==> src/rtl/spi_pkg.sv <==
// Shared constants and types for the SPI responder.
package spi_pkg;
  localparam int         DATA_W_DEF     = 8;
  localparam logic [7:0] DUMMY_BYTE_DEF = 8'hFF;
  localparam bit         CPOL           = 1'b0;
  localparam bit         CPHA           = 1'b0;

  typedef enum logic {
    IDLE,
    ACTIVE
  } state_t;
endpackage

==> src/rtl/spi_sync_edge.sv <==
// Multi-flop synchroniser for an asynchronous pin with rise/fall pulse outputs.
module spi_sync_edge #(
  parameter int   SYNC_STAGES = 2,
  parameter logic RESET_VAL   = 1'b0
) (
  input  logic clk,
  input  logic reset,
  input  logic din,
  output logic rise,
  output logic fall
);
  logic [SYNC_STAGES-1:0] sync_reg;
  logic                   dly_reg;

  always_ff @(posedge clk) begin
    if (reset) begin
      sync_reg <= {SYNC_STAGES{RESET_VAL}};
      dly_reg  <= RESET_VAL;
    end else begin
      sync_reg <= {sync_reg[SYNC_STAGES-2:0], din};
      dly_reg  <= sync_reg[SYNC_STAGES-1];
    end
  end

  assign rise = sync_reg[SYNC_STAGES-1] & ~dly_reg;
  assign fall = ~sync_reg[SYNC_STAGES-1] & dly_reg;
endmodule

==> src/rtl/spi_slave.sv <==
// Mode-0 SPI responder: oversampled sclk/cs_n/mosi, one-entry TX holding buffer,
// back-to-back bytes within one chip-select frame.
module spi_slave
  import spi_pkg::*;
#(
  parameter int                DATA_W      = DATA_W_DEF,
  parameter int                SYNC_STAGES = 2,
  parameter logic [DATA_W-1:0] DUMMY_BYTE  = DATA_W'(DUMMY_BYTE_DEF)
) (
  input  logic              clk,
  input  logic              reset,
  input  logic              en,
  input  logic              cs_n,
  input  logic              sclk,
  input  logic              mosi,
  output logic              miso,
  output logic              miso_oe,
  input  logic [DATA_W-1:0] tx_data,
  input  logic              tx_valid,
  output logic              tx_ready,
  output logic [DATA_W-1:0] data_out,
  output logic              rx_valid,
  output logic              tx_underrun,
  output logic              frame_abort
);
  localparam int CNT_W = $clog2(DATA_W);

  logic sclk_rise, sclk_fall, cs_rise, cs_fall;
  logic [SYNC_STAGES-1:0] mosi_sync_reg;
  logic mosi_s;

  spi_sync_edge #(.SYNC_STAGES(SYNC_STAGES), .RESET_VAL(1'b0)) u_sclk_sync (
    .clk(clk), .reset(reset), .din(sclk), .rise(sclk_rise), .fall(sclk_fall)
  );

  spi_sync_edge #(.SYNC_STAGES(SYNC_STAGES), .RESET_VAL(1'b1)) u_cs_sync (
    .clk(clk), .reset(reset), .din(cs_n), .rise(cs_rise), .fall(cs_fall)
  );

  // mosi needs the same latency as sclk so the sampled bit lines up with sclk_rise.
  always_ff @(posedge clk) begin
    if (reset) mosi_sync_reg <= '0;
    else       mosi_sync_reg <= {mosi_sync_reg[SYNC_STAGES-2:0], mosi};
  end
  assign mosi_s = mosi_sync_reg[SYNC_STAGES-1];

  state_t              state_reg;
  logic [DATA_W-1:0]   buf_reg;
  logic                buf_full_reg;
  logic [DATA_W-2:0]   tx_shift_reg;
  logic [DATA_W-2:0]   rx_shift_reg;
  logic [CNT_W-1:0]    bit_cnt_reg;
  logic                reload_reg;
  logic                miso_reg, miso_oe_reg, rx_valid_reg, tx_underrun_reg, frame_abort_reg;
  logic [DATA_W-1:0]   data_out_reg;

  logic              byte_start;
  logic              load;
  logic [DATA_W-1:0] next_byte;
  logic              next_underrun;

  assign tx_ready = ~buf_full_reg;
  assign load     = tx_valid & ~buf_full_reg;

  // A byte arriving in the same cycle as byte start bypasses the empty buffer.
  assign next_byte     = buf_full_reg ? buf_reg : (tx_valid ? tx_data : DUMMY_BYTE);
  assign next_underrun = ~buf_full_reg & ~tx_valid;

  always_comb begin
    byte_start = 1'b0;
    if (state_reg == IDLE) byte_start = en & cs_fall;
    else                   byte_start = en & ~cs_rise & sclk_fall & reload_reg;
  end

  always_ff @(posedge clk) begin
    if (reset) begin
      state_reg       <= IDLE;
      buf_reg         <= '0;
      buf_full_reg    <= 1'b0;
      tx_shift_reg    <= '0;
      rx_shift_reg    <= '0;
      bit_cnt_reg     <= '0;
      reload_reg      <= 1'b0;
      miso_reg        <= 1'b0;
      miso_oe_reg     <= 1'b0;
      data_out_reg    <= '0;
      rx_valid_reg    <= 1'b0;
      tx_underrun_reg <= 1'b0;
      frame_abort_reg <= 1'b0;
    end else begin
      rx_valid_reg    <= 1'b0;
      tx_underrun_reg <= 1'b0;
      frame_abort_reg <= 1'b0;

      if (byte_start) begin
        buf_full_reg <= 1'b0;
      end else if (load) begin
        buf_reg      <= tx_data;
        buf_full_reg <= 1'b1;
      end

      case (state_reg)
        IDLE: begin
          miso_oe_reg <= 1'b0;
          if (byte_start) begin
            tx_shift_reg    <= next_byte[DATA_W-2:0];
            miso_reg        <= next_byte[DATA_W-1];
            tx_underrun_reg <= next_underrun;
            miso_oe_reg     <= 1'b1;
            bit_cnt_reg     <= '0;
            rx_shift_reg    <= '0;
            reload_reg      <= 1'b0;
            state_reg       <= ACTIVE;
          end
        end
        ACTIVE: begin
          // Deselect (or disable) outranks any sclk edge seen in the same cycle.
          if (!en || cs_rise) begin
            frame_abort_reg <= (bit_cnt_reg != '0);
            miso_oe_reg     <= 1'b0;
            reload_reg      <= 1'b0;
            state_reg       <= IDLE;
          end else begin
            if (sclk_rise) begin
              rx_shift_reg <= {rx_shift_reg[DATA_W-3:0], mosi_s};
              if (bit_cnt_reg == CNT_W'(DATA_W - 1)) begin
                data_out_reg <= {rx_shift_reg, mosi_s};
                rx_valid_reg <= 1'b1;
                bit_cnt_reg  <= '0;
                reload_reg   <= 1'b1;
              end else begin
                bit_cnt_reg <= bit_cnt_reg + 1'b1;
              end
            end
            if (sclk_fall) begin
              if (reload_reg) begin
                tx_shift_reg    <= next_byte[DATA_W-2:0];
                miso_reg        <= next_byte[DATA_W-1];
                tx_underrun_reg <= next_underrun;
                reload_reg      <= 1'b0;
              end else begin
                miso_reg     <= tx_shift_reg[DATA_W-2];
                tx_shift_reg <= {tx_shift_reg[DATA_W-3:0], 1'b0};
              end
            end
          end
        end
        default: state_reg <= IDLE;
      endcase
    end
  end

  assign miso        = miso_reg;
  assign miso_oe     = miso_oe_reg;
  assign data_out    = data_out_reg;
  assign rx_valid    = rx_valid_reg;
  assign tx_underrun = tx_underrun_reg;
  assign frame_abort = frame_abort_reg;
endmodule
==> config.mk <==
export PLATFORM = asap7
export DESIGN_NAME = spi_slave
export DESIGN_NICKNAME = d
export VERILOG_FILES = /design/src/rtl/spi_pkg.sv /design/src/rtl/spi_sync_edge.sv /design/src/rtl/spi_slave.sv
export SDC_FILE = /design/constraint.sdc
export NUM_CORES = 1
export LEC_CHECK = 0
export BUFFER_PORTS_ARGS = -buffer_cell BUFx2_ASAP7_75t_R
export CORE_ASPECT_RATIO = 2
export CORE_MARGIN = 2
export CORE_UTILIZATION = 31
export CORNER = BC
export DETAILED_ROUTE_END_ITERATION = 10
export PLACE_DENSITY_LB_ADDON = 0.12
export REMOVE_ABC_BUFFERS = 1
export SKIP_LAST_GASP = 1
export SLEW_MARGIN = 10
export SYNTH_ARGS = -nofsm -noshare
export SYNTH_HDL_FRONTEND = slang
export SYNTH_HIERARCHICAL = 1
export SYNTH_MINIMUM_KEEP_SIZE = 0
export SYNTH_SLANG_ARGS = --single-unit
==> constraint.sdc <==
# times in ps, capacitances in fF
create_clock -name clk -period 275 [get_ports clk]
set_clock_uncertainty 5 [all_clocks]
set_input_delay 41.25 -clock clk [delete_from_list [all_inputs] [get_ports clk]]
set_output_delay 41.25 -clock clk [all_outputs]
set_load 1 [all_outputs]
; ---- Word level (Yosys, flattened, before mapping)
; Cells that the tools add are included.
; Widths: inputs -> output; s select.
[word_totals]
ff_bits = 49
in_bits = 15
out_inout_bits = 14
elab_cells = 96
[op_classes]
addsub = 1
n_eq_ne = 6
muxes = 40
n_bitwise = 21
reduce_logical = 10
[op_table]
columns = cell, count
row1 = $mux 7, 7
row2 = $pmux 7 s2, 2
row3 = $mux 1, 19
row4 = $mux 8, 2
row5 = $mux 3, 4
row6 = $not 1->1, 11
row7 = $and 1x1->1, 10
row8 = $pmux 1 s2, 5
row9 = $ne 2x2->1 const B, 4
row10 = $pmux 3 s2, 1
row11 = $reduce_and 3->1, 2
row12 = $reduce_and 4->1, 1
row13 = $reduce_or 4->1, 1
row14 = $add 3x1->3 const B, 1
row15 = $eq 3x3->1 const B, 1
row16 = $reduce_bool 3->1, 1
row17 = $reduce_or 3->1, 1
row18 = $ne 2x1->1 const B, 1
row19 = $reduce_and 2->1, 1
row20 = $reduce_or 2->1, 1
row21 = $logic_not 1->1, 1
row22 = $logic_or 1x1->1, 1

; ---- Logic depth before layout (Yosys ltp)
; Gate-level depths: netlist (run 1).
[depth]
word_depth = 9
ltp_mapped = 8
ltp_nobuf = 6

; ---- Cells and area by module
; Netlist (run 1), hierarchy kept.
[modules_own_cells]
columns = module, n_inst, cells_per_inst, area_each_um2, seq_area_each_um2
row1 = spi_slave, 1, 223, 29.554, 12.539
row2 = spi_sync_edge (u_sclk_sync), 1, 10, 1.545, 0.875
row3 = spi_sync_edge (u_cs_sync), 1, 10, 1.487, 0.875

; ---- Worst setup path before layout (run 1)
; No wires, ideal clock.
[synth_path]
kind = register -> register
startpoint = reg u_cs_sync.sync_reg[1]
endpoint = reg data_out_reg[6] (netlist: data_out[6])
setup_ps = 10.1
arrival_ps = 179.0
required_ps = 259.9
setup_slack_ps = 81.0
stages_incl_launch_ff = 9
path_buffers = 2
synth_period_minus_slack_ps = 194.0
cell_sequence = DFFHQNx1 -> INVx2 -> AND2x4 -> NOR2x2 -> BUFx6f -> AND5x2 -> BUFx6f -> NAND2x1 -> OA211x2
[synth_via]
elab_chain_cells = 4
[synth_lines]
columns = item, line_no
row1 = start: declaration, spi_sync_edge.sv:12  ; logic [SYNC_STAGES-1:0] sync_reg;
row2 = start signal: assignment, spi_sync_edge.sv:17  ; sync_reg <= {SYNC_STAGES{RESET_VAL}};
row3 = start signal: assignment, spi_sync_edge.sv:20  ; sync_reg <= {sync_reg[SYNC_STAGES-2:0], din};
row4 = $and 1x1->1, spi_sync_edge.sv:25  ; assign rise = sync_reg[SYNC_STAGES-1] & ~dly_reg;
row5 = net cs_rise, spi_slave.sv:28  ; logic sclk_rise, sclk_fall, cs_rise, cs_fall;
row6 = $logic_or 1x1->1, spi_slave.sv:118  ; if (!en || cs_rise) begin
row7 = $not 1->1 (no source line), -
row8 = $reduce_and 4->1 (no source line), -
row9 = end signal: assignment, spi_slave.sv:127  ; data_out_reg <= {rx_shift_reg, mosi_s};
row10 = end: declaration, spi_slave.sv:55  ; logic [DATA_W-1:0] data_out_reg;
; The timed path passes the listed nets, and every way through them passes these cells.
; A chain may end at the register's enable or synchronous reset.

; ---- Worst setup path after layout (run 1)
[layout_path]
startpoint = reg reload_reg
endpoint = reg buf_reg[3]
[layout_via]
elab_chain_cells = 4
[layout_lines]
columns = item, line_no
row1 = start: declaration, spi_slave.sv:53  ; logic reload_reg;
row2 = start signal: assignment, spi_slave.sv:83  ; reload_reg <= 1'b0;
row3 = start signal: assignment, spi_slave.sv:112  ; reload_reg <= 1'b0;
row4 = start signal: assignment, spi_slave.sv:121  ; reload_reg <= 1'b0;
row5 = $and 1x1->1, spi_slave.sv:72  ; else byte_start = en & ~cs_rise & sclk_fall & reload_reg;
row6 = $mux 1, spi_slave.sv:71  ; if (state_reg == IDLE) byte_start = en & cs_fall;
row7 = $not 1->1 (no source line), -
row8 = $reduce_and 2->1 (no source line), -
row9 = end signal: assignment, spi_slave.sv:98  ; buf_reg <= tx_data;
row10 = end: declaration, spi_slave.sv:48  ; logic [DATA_W-1:0] buf_reg;
; No other way between the ends.

==> impl_metrics.env, run 1 <==
export IMPL_period_needed_ps=204
export IMPL_critPathMaxStageDelay_ps=49
export IMPL_layout_drive_gt1_share=0.362
export IMPL_rr_worst_depth=4
export IMPL_r2r_end="buf_reg[3]"
export IMPL_cts_repair_resized=0
export IMPL_power_density_mw_per_mm2=13000
export IMPL_critPathTopFamily="simple AND/OR/NAND/NOR gates"
export IMPL_cts_sinks=49
export IMPL_cts_tree="done"
export IMPL_cp_data_arrival_time_ps=243
export IMPL_finalSetupViolations=0
export IMPL_cts_buffers=5
export IMPL_slew_headroom=0.636
export IMPL_wl_per_cell_um=1.76
export IMPL_areaGrowthSynthToFinish_pct=15.5
export IMPL_die_w_um=11.2
export IMPL_tightest_slew_ps=117
export IMPL_dr_pass1_iters=2
export IMPL_synth_area_top_cells="DFFHQNx1 44%, OA211x2 9.7%, OR3x1 6.2%"
export IMPL_utilization=0.366
export IMPL_syn_area_per_cell_um2=0.134
export IMPL_reg2reg_slack_ps=71
export IMPL_fmax_mhz=4890
export IMPL_io_buffers=28
export IMPL_critPathKind="register to register"
export IMPL_holdCritPathClass="input pin to register"
export IMPL_power_uw=488
export IMPL_drv_slew=0
export IMPL_synth_top_area_cell="DFFHQNx1"
export IMPL_r2r_start="reload_reg"
export IMPL_hold_path_endpoint="u_sclk_sync/sync_reg[0]"
export IMPL_drv_cap=0
export IMPL_hp_start="sclk"
export IMPL_grt_pass1_wl_um=1020
export IMPL_initialDrtViolationCount=56
export IMPL_path_depth=4
export IMPL_crit_slowest_cell="DFFHQNx1"
export IMPL_grt_total_usage=0.0400
export IMPL_stdcell_count=374
export IMPL_drc=0
export IMPL_p_leak_uw=0.0224
export IMPL_syn_instance_count=243
export IMPL_ant_nets=0
export IMPL_cp_start_kind="register"
export IMPL_synth_top_area_frac=0.438
export IMPL_endpoint_kind="register"
export IMPL_yosysWarnings=34
export IMPL_gp_congestion=0.557
export IMPL_grt_max_degree=26
export IMPL_worstHoldPathCells=2
export IMPL_ys_types=28
export IMPL_grt_pass1_vias=2008
export IMPL_clk_pin_slew_worst_paths_ps=20
export IMPL_layout_common_cells="49 x DFFHQNx1, 33 x INVx1, 29 x BUFx2, 27 x OA211x2, 23 x OR3x1"
export IMPL_rsz0062_at_grt="false"
export IMPL_rows=53
export IMPL_vias=2055
export IMPL_pre_cts_ws_ps=64.4
export IMPL_cp_cell_sequence="INVx1 -> AND4x1 -> NOR2x1 -> OA211x2"
export IMPL_ir_drop_uv=3280
export IMPL_multi_input_area_um2=15.4
export IMPL_wl_um=659
export IMPL_cts_buffer_depth=2
export IMPL_nets=283
export IMPL_start_util=0.317
export IMPL_die_y_um=18.5
export IMPL_antennaDiodeCount=0
export IMPL_syn_area_um2=32.6
export IMPL_final_common_cell="DFFHQNx1"
export IMPL_grt_remaining_overflow=0
export IMPL_post_dp_hpwl_um=520
export IMPL_cp_num_buf_inv=1
export IMPL_htreeDepth=2
export IMPL_core_area_um2=103
export IMPL_root_buffer="BUFx4"
export IMPL_ioPinCount=29
export IMPL_fillers=567
export IMPL_setup_slack_ps=70.6
export IMPL_critPathMaxFanout=12
export IMPL_dp_cells=366
export IMPL_outcome="finished, final reports clean"
export IMPL_finalSetupTns_ps=0
export IMPL_period_share=0.743
export IMPL_synth_seq_area_share=0.438
export IMPL_via_per_inst=5.49
export IMPL_ys_ff_latch=49
export IMPL_required_ps=314
export IMPL_clk_insertion_delay_late_ps=44
export IMPL_hold_violations=0
export IMPL_dieArea_um2=208
export IMPL_seq_area_um2=14.3
-- kinds of logic after synthesis --
kind of cell | share of synthesized area
compound gates | 0.234
buf+inv | 0.0890
simple gates | 0.239
flops | 0.438
-- where the power goes --
part           internal, uW  switching (uW)
clock                  70.4            87.1
combinational          22.3            27.8
sequential              276            4.22
total                   368             119
-- per-stage QoR --
stage                     hold slack [ps]  cell area (um^2)
final                                2.84              37.6
after global routing                0.916              37.6
after CTS                           0.464              37.6
after detailed placement             28.4              36.8
after global placement               28.0              36.8
after floorplan                      25.3              31.4
-- worst max-delay path by stage --
stage / from / end / slack [ps]
global placement: reload_reg / buf_reg[5] / 69
finish: reload_reg / buf_reg[3] / 71
detailed placement: reload_reg / buf_reg[2] / 64
floorplan: state_reg / buf_reg[0] / 60
global route: reload_reg / buf_reg[2] / 63
CTS: reload_reg / buf_reg[2] / 71
-- synthesized netlist by cell type, drive strengths merged --
cell type	n
AND2	9
AND3	9
AND4	3
AND5	1
AO21	3
AO22	3
AO32	1
AO33	1
AOI21	9
AOI211	8
BUF	14
DFFHQN	49
INV	37
NAND2	15
NOR2	12
OA21	5
OA211	27
OAI22	4
OR2	9
OR3	23
OR4	1
-- repair_timing --
item	in CTS	in global routing
endpoints found under the hold margin	0	1
setup buffers	0	0
hold buffers	0	1
-- per-layer routing --
| metal | global-route usage | vias to the layer above | wire, um |
|---|---|---|---|
| M1 | - | 877 | - |
| M2 | 0.0661 | 1105 | 221 |
| M3 | 0.0971 | 54 | 387 |
| M4 | 0.0139 | 19 | 31 |
| M5 | 0.0139 | 0 | 19 |
| M6 | 0 | 0 | 0 |
| M7 | 0 | - | 0 |
-- area by class of cell --
cell class	instances	share of cell area
Tap cell	106	0.0821
Sequential cell	49	0.380
Timing Repair Buffer	32	0.0631
Multi-Input combinational cell	143	0.409
Clock inverter	1	0.00194
Inverter	37	0.0445
Clock buffer	6	0.0198
No activity file was read; power rests on OpenSTA's default activity.
==> run 2: changes to the inputs <==
==> constraint.sdc (replaced) <==
# times in ps, capacitances in fF
create_clock -name clk -period 170 [get_ports clk]
set_clock_uncertainty 5 [all_clocks]
set_input_delay 25.5 -clock clk [delete_from_list [all_inputs] [get_ports clk]]
set_output_delay 25.5 -clock clk [all_outputs]
set_load 1 [all_outputs]
==> run 2 against run 1 <==
  * Highest routed layer unchanged
  * The flow now finishes with violations (negative setup slack)
  * First-iteration DRC count is 34% lower
  * Final area is 8.8% higher
  * Fmax is 17% higher
  * Hold slack better by 0.61 ps
  * Setup slack worse by 75 ps
  * Clock power is 46% higher
  * Global-route usage is 0.12 points higher
  * Cell count is 8.6% higher
  * Sequential share of layout area is 3.0 points lower
  * Clock-buffer cell count is 1 higher
  * Critical path depth is 3 higher
==> impl_metrics.env, run 2 (synthesized netlist as in run 1, its figures left out) <==
export IMPL_wl_per_cell_um=1.63
export IMPL_post_dp_hpwl_um=525
export IMPL_required_ps=201
export IMPL_period_needed_ps=174
export IMPL_dp_cells=390
export IMPL_wl_um=662
export IMPL_die_w_um=11.2
export IMPL_critPathKind="register to register"
export IMPL_core_area_um2=103
export IMPL_seq_area_um2=14.3
export IMPL_die_y_um=18.5
export IMPL_outcome="complete, but fails checks"
export IMPL_wl_m2_um=218
export IMPL_holdCritPathClass="input pin to register"
export IMPL_period_share=1.03
export IMPL_endpoint_kind="register"
export IMPL_grt_max_degree=24
export IMPL_ant_nets=0
export IMPL_clk_insertion_delay_late_ps=44
export IMPL_setup_slack_ps=-4.46
export IMPL_antennaDiodeCount=0
export IMPL_cp_cell_sequence="INVx2 -> AND2x4 -> NOR2x2 -> AND4x2 -> BUFx6f -> OR3x1 -> OA211x2"
export IMPL_cts_buffer_depth=2
export IMPL_cts_buffers=5
export IMPL_hold_violations=0
export IMPL_dr_pass1_iters=2
export IMPL_layout_common_cells="48 x DFFHQNx1, 35 x BUFx2, 32 x INVx1, 27 x OA211x2, 23 x OR3x1"
export IMPL_drc=0
export IMPL_vias=2182
export IMPL_nets=315
export IMPL_via_per_inst=5.37
export IMPL_fmax_mhz=5730
export IMPL_r2r_start="u_cs_sync/sync_reg[1]"
export IMPL_critPathMaxFanout=8
export IMPL_areaGrowthSynthToFinish_pct=25.6
export IMPL_dieArea_um2=208
export IMPL_r2r_end="buf_reg[7]"
export IMPL_finalSetupTns_ps=-42.5
export IMPL_final_common_cell="DFFHQNx1"
export IMPL_cts_sinks=49
export IMPL_hold_path_endpoint="tx_underrun"
export IMPL_multi_input_area_um2=15.6
export IMPL_stdcell_count=406
export IMPL_cts_tree="done"
export IMPL_clk_pin_slew_worst_paths_ps=21
export IMPL_p_leak_uw=0.0265
export IMPL_cp_data_arrival_time_ps=206
export IMPL_reg2reg_slack_ps=-4
export IMPL_crit_slowest_cell="DFFHQNx1"
export IMPL_htreeDepth=2
export IMPL_power_density_mw_per_mm2=19100
export IMPL_worstHoldPathCells=3
export IMPL_ir_drop_uv=3740
export IMPL_critPathMaxStageDelay_ps=44
export IMPL_rr_worst_depth=7
export IMPL_grt_remaining_overflow=0
export IMPL_start_util=0.317
export IMPL_slew_headroom=0.807
export IMPL_rsz0062_at_grt="true"
export IMPL_finalSetupViolations=19
export IMPL_grt_pass1_vias=2259
export IMPL_tightest_slew_ps=61.8
export IMPL_fin_hold_ws_ps=3.45
export IMPL_fillers=576
export IMPL_layout_drive_gt1_share=0.450
export IMPL_io_buffers=28
export IMPL_root_buffer="BUFx4"
export IMPL_grt_pass1_wl_um=1080
export IMPL_rows=53
export IMPL_grt_total_usage=0.0412
export IMPL_initialDrtViolationCount=37
export IMPL_hp_start="tx_valid"
export IMPL_ioPinCount=29
export IMPL_violations="negative setup slack"
export IMPL_drv_slew=0
export IMPL_cp_start_kind="register"
export IMPL_drv_cap=0
export IMPL_utilization=0.398
export IMPL_gp_congestion=0.532
export IMPL_wl_m4_um=34
export IMPL_wl_m3_um=390
-- run 2: cell types whose count changed in the layout (fill, tap and decap cells not counted), moves of 2 or more --
cell / delta
AO21x1: -2
AO21x2: +2
BUFx3: +19
BUFx2: +6
BUFx6f: +8
-- run 2: critical path, delay by kind of cell, from the launching register on --
kind | cells | cell delay [ps]
simple gates | 4 | 72
flops | 1 | 44
buf+inv | 2 | 26
compound gates | 1 | 19
-- run 2: worst max-delay path by stage --
stage                           end  slack (ps)  cells past startpoint                   from
finish                   buf_reg[7]          -4                      7  u_cs_sync/sync_reg[1]
global route        rx_shift_reg[1]         -10                      8  u_cs_sync/sync_reg[1]
CTS                      buf_reg[6]          -3                      7  u_cs_sync/sync_reg[1]
detailed placement       buf_reg[3]         -18                      6  u_cs_sync/sync_reg[1]
global placement         buf_reg[3]         -18                      6  u_cs_sync/sync_reg[1]
floorplan                buf_reg[0]         -45                      4              state_reg
-- run 2: metrics by stage --
| stage | setup WS [ps] | total power (uW) | area, um^2 |
|---|---|---|---|
| after detailed placement | -17.6 | 561 | 39.2 |
| after global routing | -10.2 | 803 | 40.9 |
| final | -4.46 | 781 | 40.9 |
| after CTS | -3.46 | 787 | 40.8 |
| after floorplan | -45.5 | 524 | 31.4 |
| after global placement | -17.7 | 561 | 39.2 |
-- run 2: layout make-up --
| cell class | instances | share of cell area |
|---|---|---|
| Clock buffer | 7 | 0.0171 |
| Tap cell | 106 | 0.0755 |
| Sequential cell | 49 | 0.349 |
| Timing Repair Buffer | 64 | 0.136 |
| Inverter | 37 | 0.0413 |
| Multi-Input combinational cell | 143 | 0.381 |
-- run 2: what timing repair did --
action / in CTS / in global routing
setup buffers: 3 / 0
hold buffers: 5 / 1
hold endpoints to repair: 3 / 1
pin swaps: 23 / 7
resized for setup: 10 / 1
setup endpoints to repair: 25 / 31
-- run 2: layer usage --
| layer | part of all wire | up-vias | GRT usage |
|---|---|---|---|
| M1 | - | 941 | - |
| M7 | 0 | - | 0 |
| M2 | 0.33 | 1175 | 0.0664 |
| M4 | 0.051 | 15 | 0.0149 |
| M5 | 0.029 | 0 | 0.0154 |
| M6 | 0 | 0 | 0 |
| M3 | 0.59 | 51 | 0.100 |
-- run 2: where the power goes --
| group | switching [uW] | internal (uW) |
|---|---|---|
| sequential | 6.55 | 446 |
| combinational | 47.7 | 48.9 |
| clock | 138 | 92.8 |
| total | 192 | 588 |
==> run 3: changes to the inputs <==
--- a/config.mk
+++ b/config.mk
@@ -5,6 +5,8 @@
 export SDC_FILE = /design/constraint.sdc
 export NUM_CORES = 1
 export LEC_CHECK = 0
+export ABC_AREA = 1
+export ABC_CLOCK_PERIOD_IN_PS = 170
 export BUFFER_PORTS_ARGS = -buffer_cell BUFx2_ASAP7_75t_R
 export CORE_ASPECT_RATIO = 2
 export CORE_MARGIN = 2
==> run 3 against run 2 <==
  * The run now ends clean
  * Power up 12%
  * Clock-buffer cell count down 1
  * Sequential share of layout area down 5.1 points
  * Synthesized cell count up 33%
  * Setup slack better by 9.3 ps
  * Non-clock buffer count down 5
  * Core utilization down 1.0 points
  * Hold slack better by 3.1 ps
  * Clock power up 21%
  * Sequential cell count unchanged
  * Highest routed layer unchanged
  * Area after synthesis up 21%
  * Die area up 15%
==> impl_metrics.env, run 3 <==
export IMPL_ioPinCount=29
export IMPL_critPathMaxStageDelay_ps=47
export IMPL_cp_cell_sequence="INVx2 -> NOR2x2 -> NAND2x2 -> NOR2x2 -> AOI21x1 -> BUFx6f -> NAND2x1 -> AOI21x1"
export IMPL_grt_total_usage=0.0386
export IMPL_gp_congestion=0.530
export IMPL_via_per_inst=5.02
export IMPL_initialDrtViolationCount=25
export IMPL_switching_power_uw=251
export IMPL_ys_ff_latch=49
export IMPL_fin_hold_ws_ps=6.52
export IMPL_tightest_slew_ps=58.1
export IMPL_critPathMaxFanout=6
export IMPL_antennaDiodeCount=0
export IMPL_core_area_um2=123
export IMPL_slew_headroom=0.818
export IMPL_synth_top_area_frac=0.363
export IMPL_grt_pass1_vias=2506
export IMPL_grt_max_degree=23
export IMPL_synth_ff_type="DFFHQNx1"
export IMPL_die_w_um=12.0
export IMPL_rsz0062_at_grt="true"
export IMPL_yosysWarnings=34
export IMPL_die_y_um=19.9
export IMPL_cp_data_arrival_time_ps=193
export IMPL_cp_start_kind="register"
export IMPL_clk_insertion_delay_late_ps=45
export IMPL_grt_remaining_overflow=0
export IMPL_layout_drive_gt1_share=0.267
export IMPL_critPathKind="register to register"
export IMPL_synth_top_area_cell="DFFHQNx1"
export IMPL_outcome="finished, final reports clean"
export IMPL_sw_frac_of_total=0.287
export IMPL_cts_buffers=5
export IMPL_syn_area_um2=39.4
export IMPL_stdcell_count=494
export IMPL_multi_input_area_um2=20.6
export IMPL_endpoint_kind="register"
export IMPL_root_buffer="BUFx4"
export IMPL_synthTopCellsByCount="65 x INVx1, 49 x DFFHQNx1, 42 x NOR2x1"
export IMPL_layout_common_cells="64 x INVx1, 49 x DFFHQNx1, 40 x NOR2x1, 36 x NAND2x1, 36 x BUFx2"
export IMPL_period_share=0.971
export IMPL_drc=0
export IMPL_dr_pass1_iters=2
export IMPL_power_density_mw_per_mm2=18300
export IMPL_finalSetupTns_ps=0
export IMPL_io_buffers=28
export IMPL_ant_nets=0
export IMPL_vias=2482
export IMPL_pwr_share_comb=0.162
export IMPL_synth_seq_area_share=0.363
export IMPL_areaGrowthSynthToFinish_pct=21.7
export IMPL_wl_m3_um=413
export IMPL_wl_um=716
export IMPL_synth_most_common_cell="INVx1"
export IMPL_dp_cells=477
export IMPL_fmax_mhz=6060
export IMPL_syn_area_per_cell_um2=0.122
export IMPL_seq_area_um2=14.3
export IMPL_p_int_uw=625
export IMPL_ir_drop_uv=6790
export IMPL_crit_slowest_cell="DFFHQNx1"
export IMPL_start_util=0.319
export IMPL_setup_slack_ps=4.87
export IMPL_wl_m2_um=241
export IMPL_cts_tree="done"
export IMPL_rows=58
export IMPL_pre_cts_ws_ps=-0.324
export IMPL_post_dp_hpwl_um=581
export IMPL_cts_buffer_depth=2
export IMPL_clk_pin_slew_worst_paths_ps=22
export IMPL_ys_types=21
export IMPL_synthArstFlopShare=0
export IMPL_drv_slew=0
export IMPL_fillers=650
export IMPL_holdCritPathClass="input pin to register"
export IMPL_power_uw=876
export IMPL_pwr_share_clk=0.319
export IMPL_synth_area_top_cells="DFFHQNx1 36%, OAI21x1 10%, AOI21x1 9.8%"
export IMPL_htreeDepth=2
export IMPL_dieArea_um2=239
export IMPL_cts_sinks=49
export IMPL_period_needed_ps=165
export IMPL_p_leak_uw=0.0291
export IMPL_wl_m4_um=30
export IMPL_p_seq_frac=0.519
export IMPL_syn_instance_count=324
export IMPL_final_common_cell="INVx1"
export IMPL_drv_cap=0
export IMPL_required_ps=198
export IMPL_wl_per_cell_um=1.45
export IMPL_hold_violations=0
export IMPL_grt_pass1_wl_um=1190
export IMPL_finalSetupViolations=0
export IMPL_nets=392
run 3: cell types whose count changed in the layout (fill, tap and decap cells not counted), moves of 7 or more:
cell / previous run / this run
OAI21x1: 0 / 34
INVx1: 32 / 64
NOR2x1: 10 / 40
OA211x2: 27 / 1
AOI21x1: 9 / 33
OR3x1: 23 / 0
NAND2x1: 15 / 36
BUFx3: 22 / 10
AOI211x1: 8 / 0
OR2x2: 8 / 0
NAND2x2: 0 / 7
run 3: final timing paths:
path,start,to,slack [ps],cells past startpoint
setup / recovery,u_cs_sync/sync_reg[1],rx_shift_reg[3],5,8
hold / removal,reset,u_cs_sync/sync_reg[1],7,4
setup reg to reg,u_cs_sync/sync_reg[1],rx_shift_reg[3],5,8
hold reg to reg,u_sclk_sync/sync_reg[0],u_sclk_sync/sync_reg[1],28,1
run 3: timing repair:
item	in CTS	in global routing
resized for setup	0	8
setup endpoints to repair	0	32
hold buffers	8	0
hold endpoints to repair	5	0
setup buffers	0	1
run 3: final cells by class:
cell class              instances  share of cell area
repair buffers                 59               0.112
well taps                     116              0.0706
multi-input cells             190               0.431
flip-flops and latches         49               0.298
clock inverters                 2             0.00426
inverters                      72              0.0688
clock buffers                   6              0.0155
run 3: per-layer routing:
layer | GRT usage | vias up | part of all wire
M6 | 0 | 0 | 0
M7 | 0 | - | 0
M1 | - | 1091 | -
M5 | 0.0150 | 0 | 0.043
M3 | 0.0943 | 59 | 0.58
M2 | 0.0641 | 1312 | 0.34
M4 | 0.0114 | 20 | 0.042
run 3: through the flow:
stage	cell area [um^2]	util
final	47.9	0.388
after global routing	47.9	0.388
after CTS	47.4	0.384
after detailed placement	45.9	0.372
after global placement	45.9	0.372
after floorplan	37.9	-
run 3: critical path: cells and delay by family (launching register included):
family | cells | cell delay, ps
AO/OA/AOI/OAI | 2 | 25
buffers and inverters | 2 | 29
flip-flops | 1 | 47
AND/OR/NAND/NOR | 4 | 44
run 3: cells by family after synthesis:
group | count (synthesis) | synth area share
flip-flops | 49 | 0.363
buffers and inverters | 85 | 0.121
AO/OA/AOI/OAI | 77 | 0.234
AND/OR/NAND/NOR | 113 | 0.283
run 3: power by group through the flow:
stage | clock network, uW | logic [uW] | registers, uW
2_1_floorplan | 0 | 92.8 | 479
3_3_place_gp | 0 | 136 | 472
3_5_place_dp | 0 | 137 | 472
4_1_cts | 288 | 141 | 455
5_1_grt | 297 | 149 | 456
6_report | 280 | 142 | 455
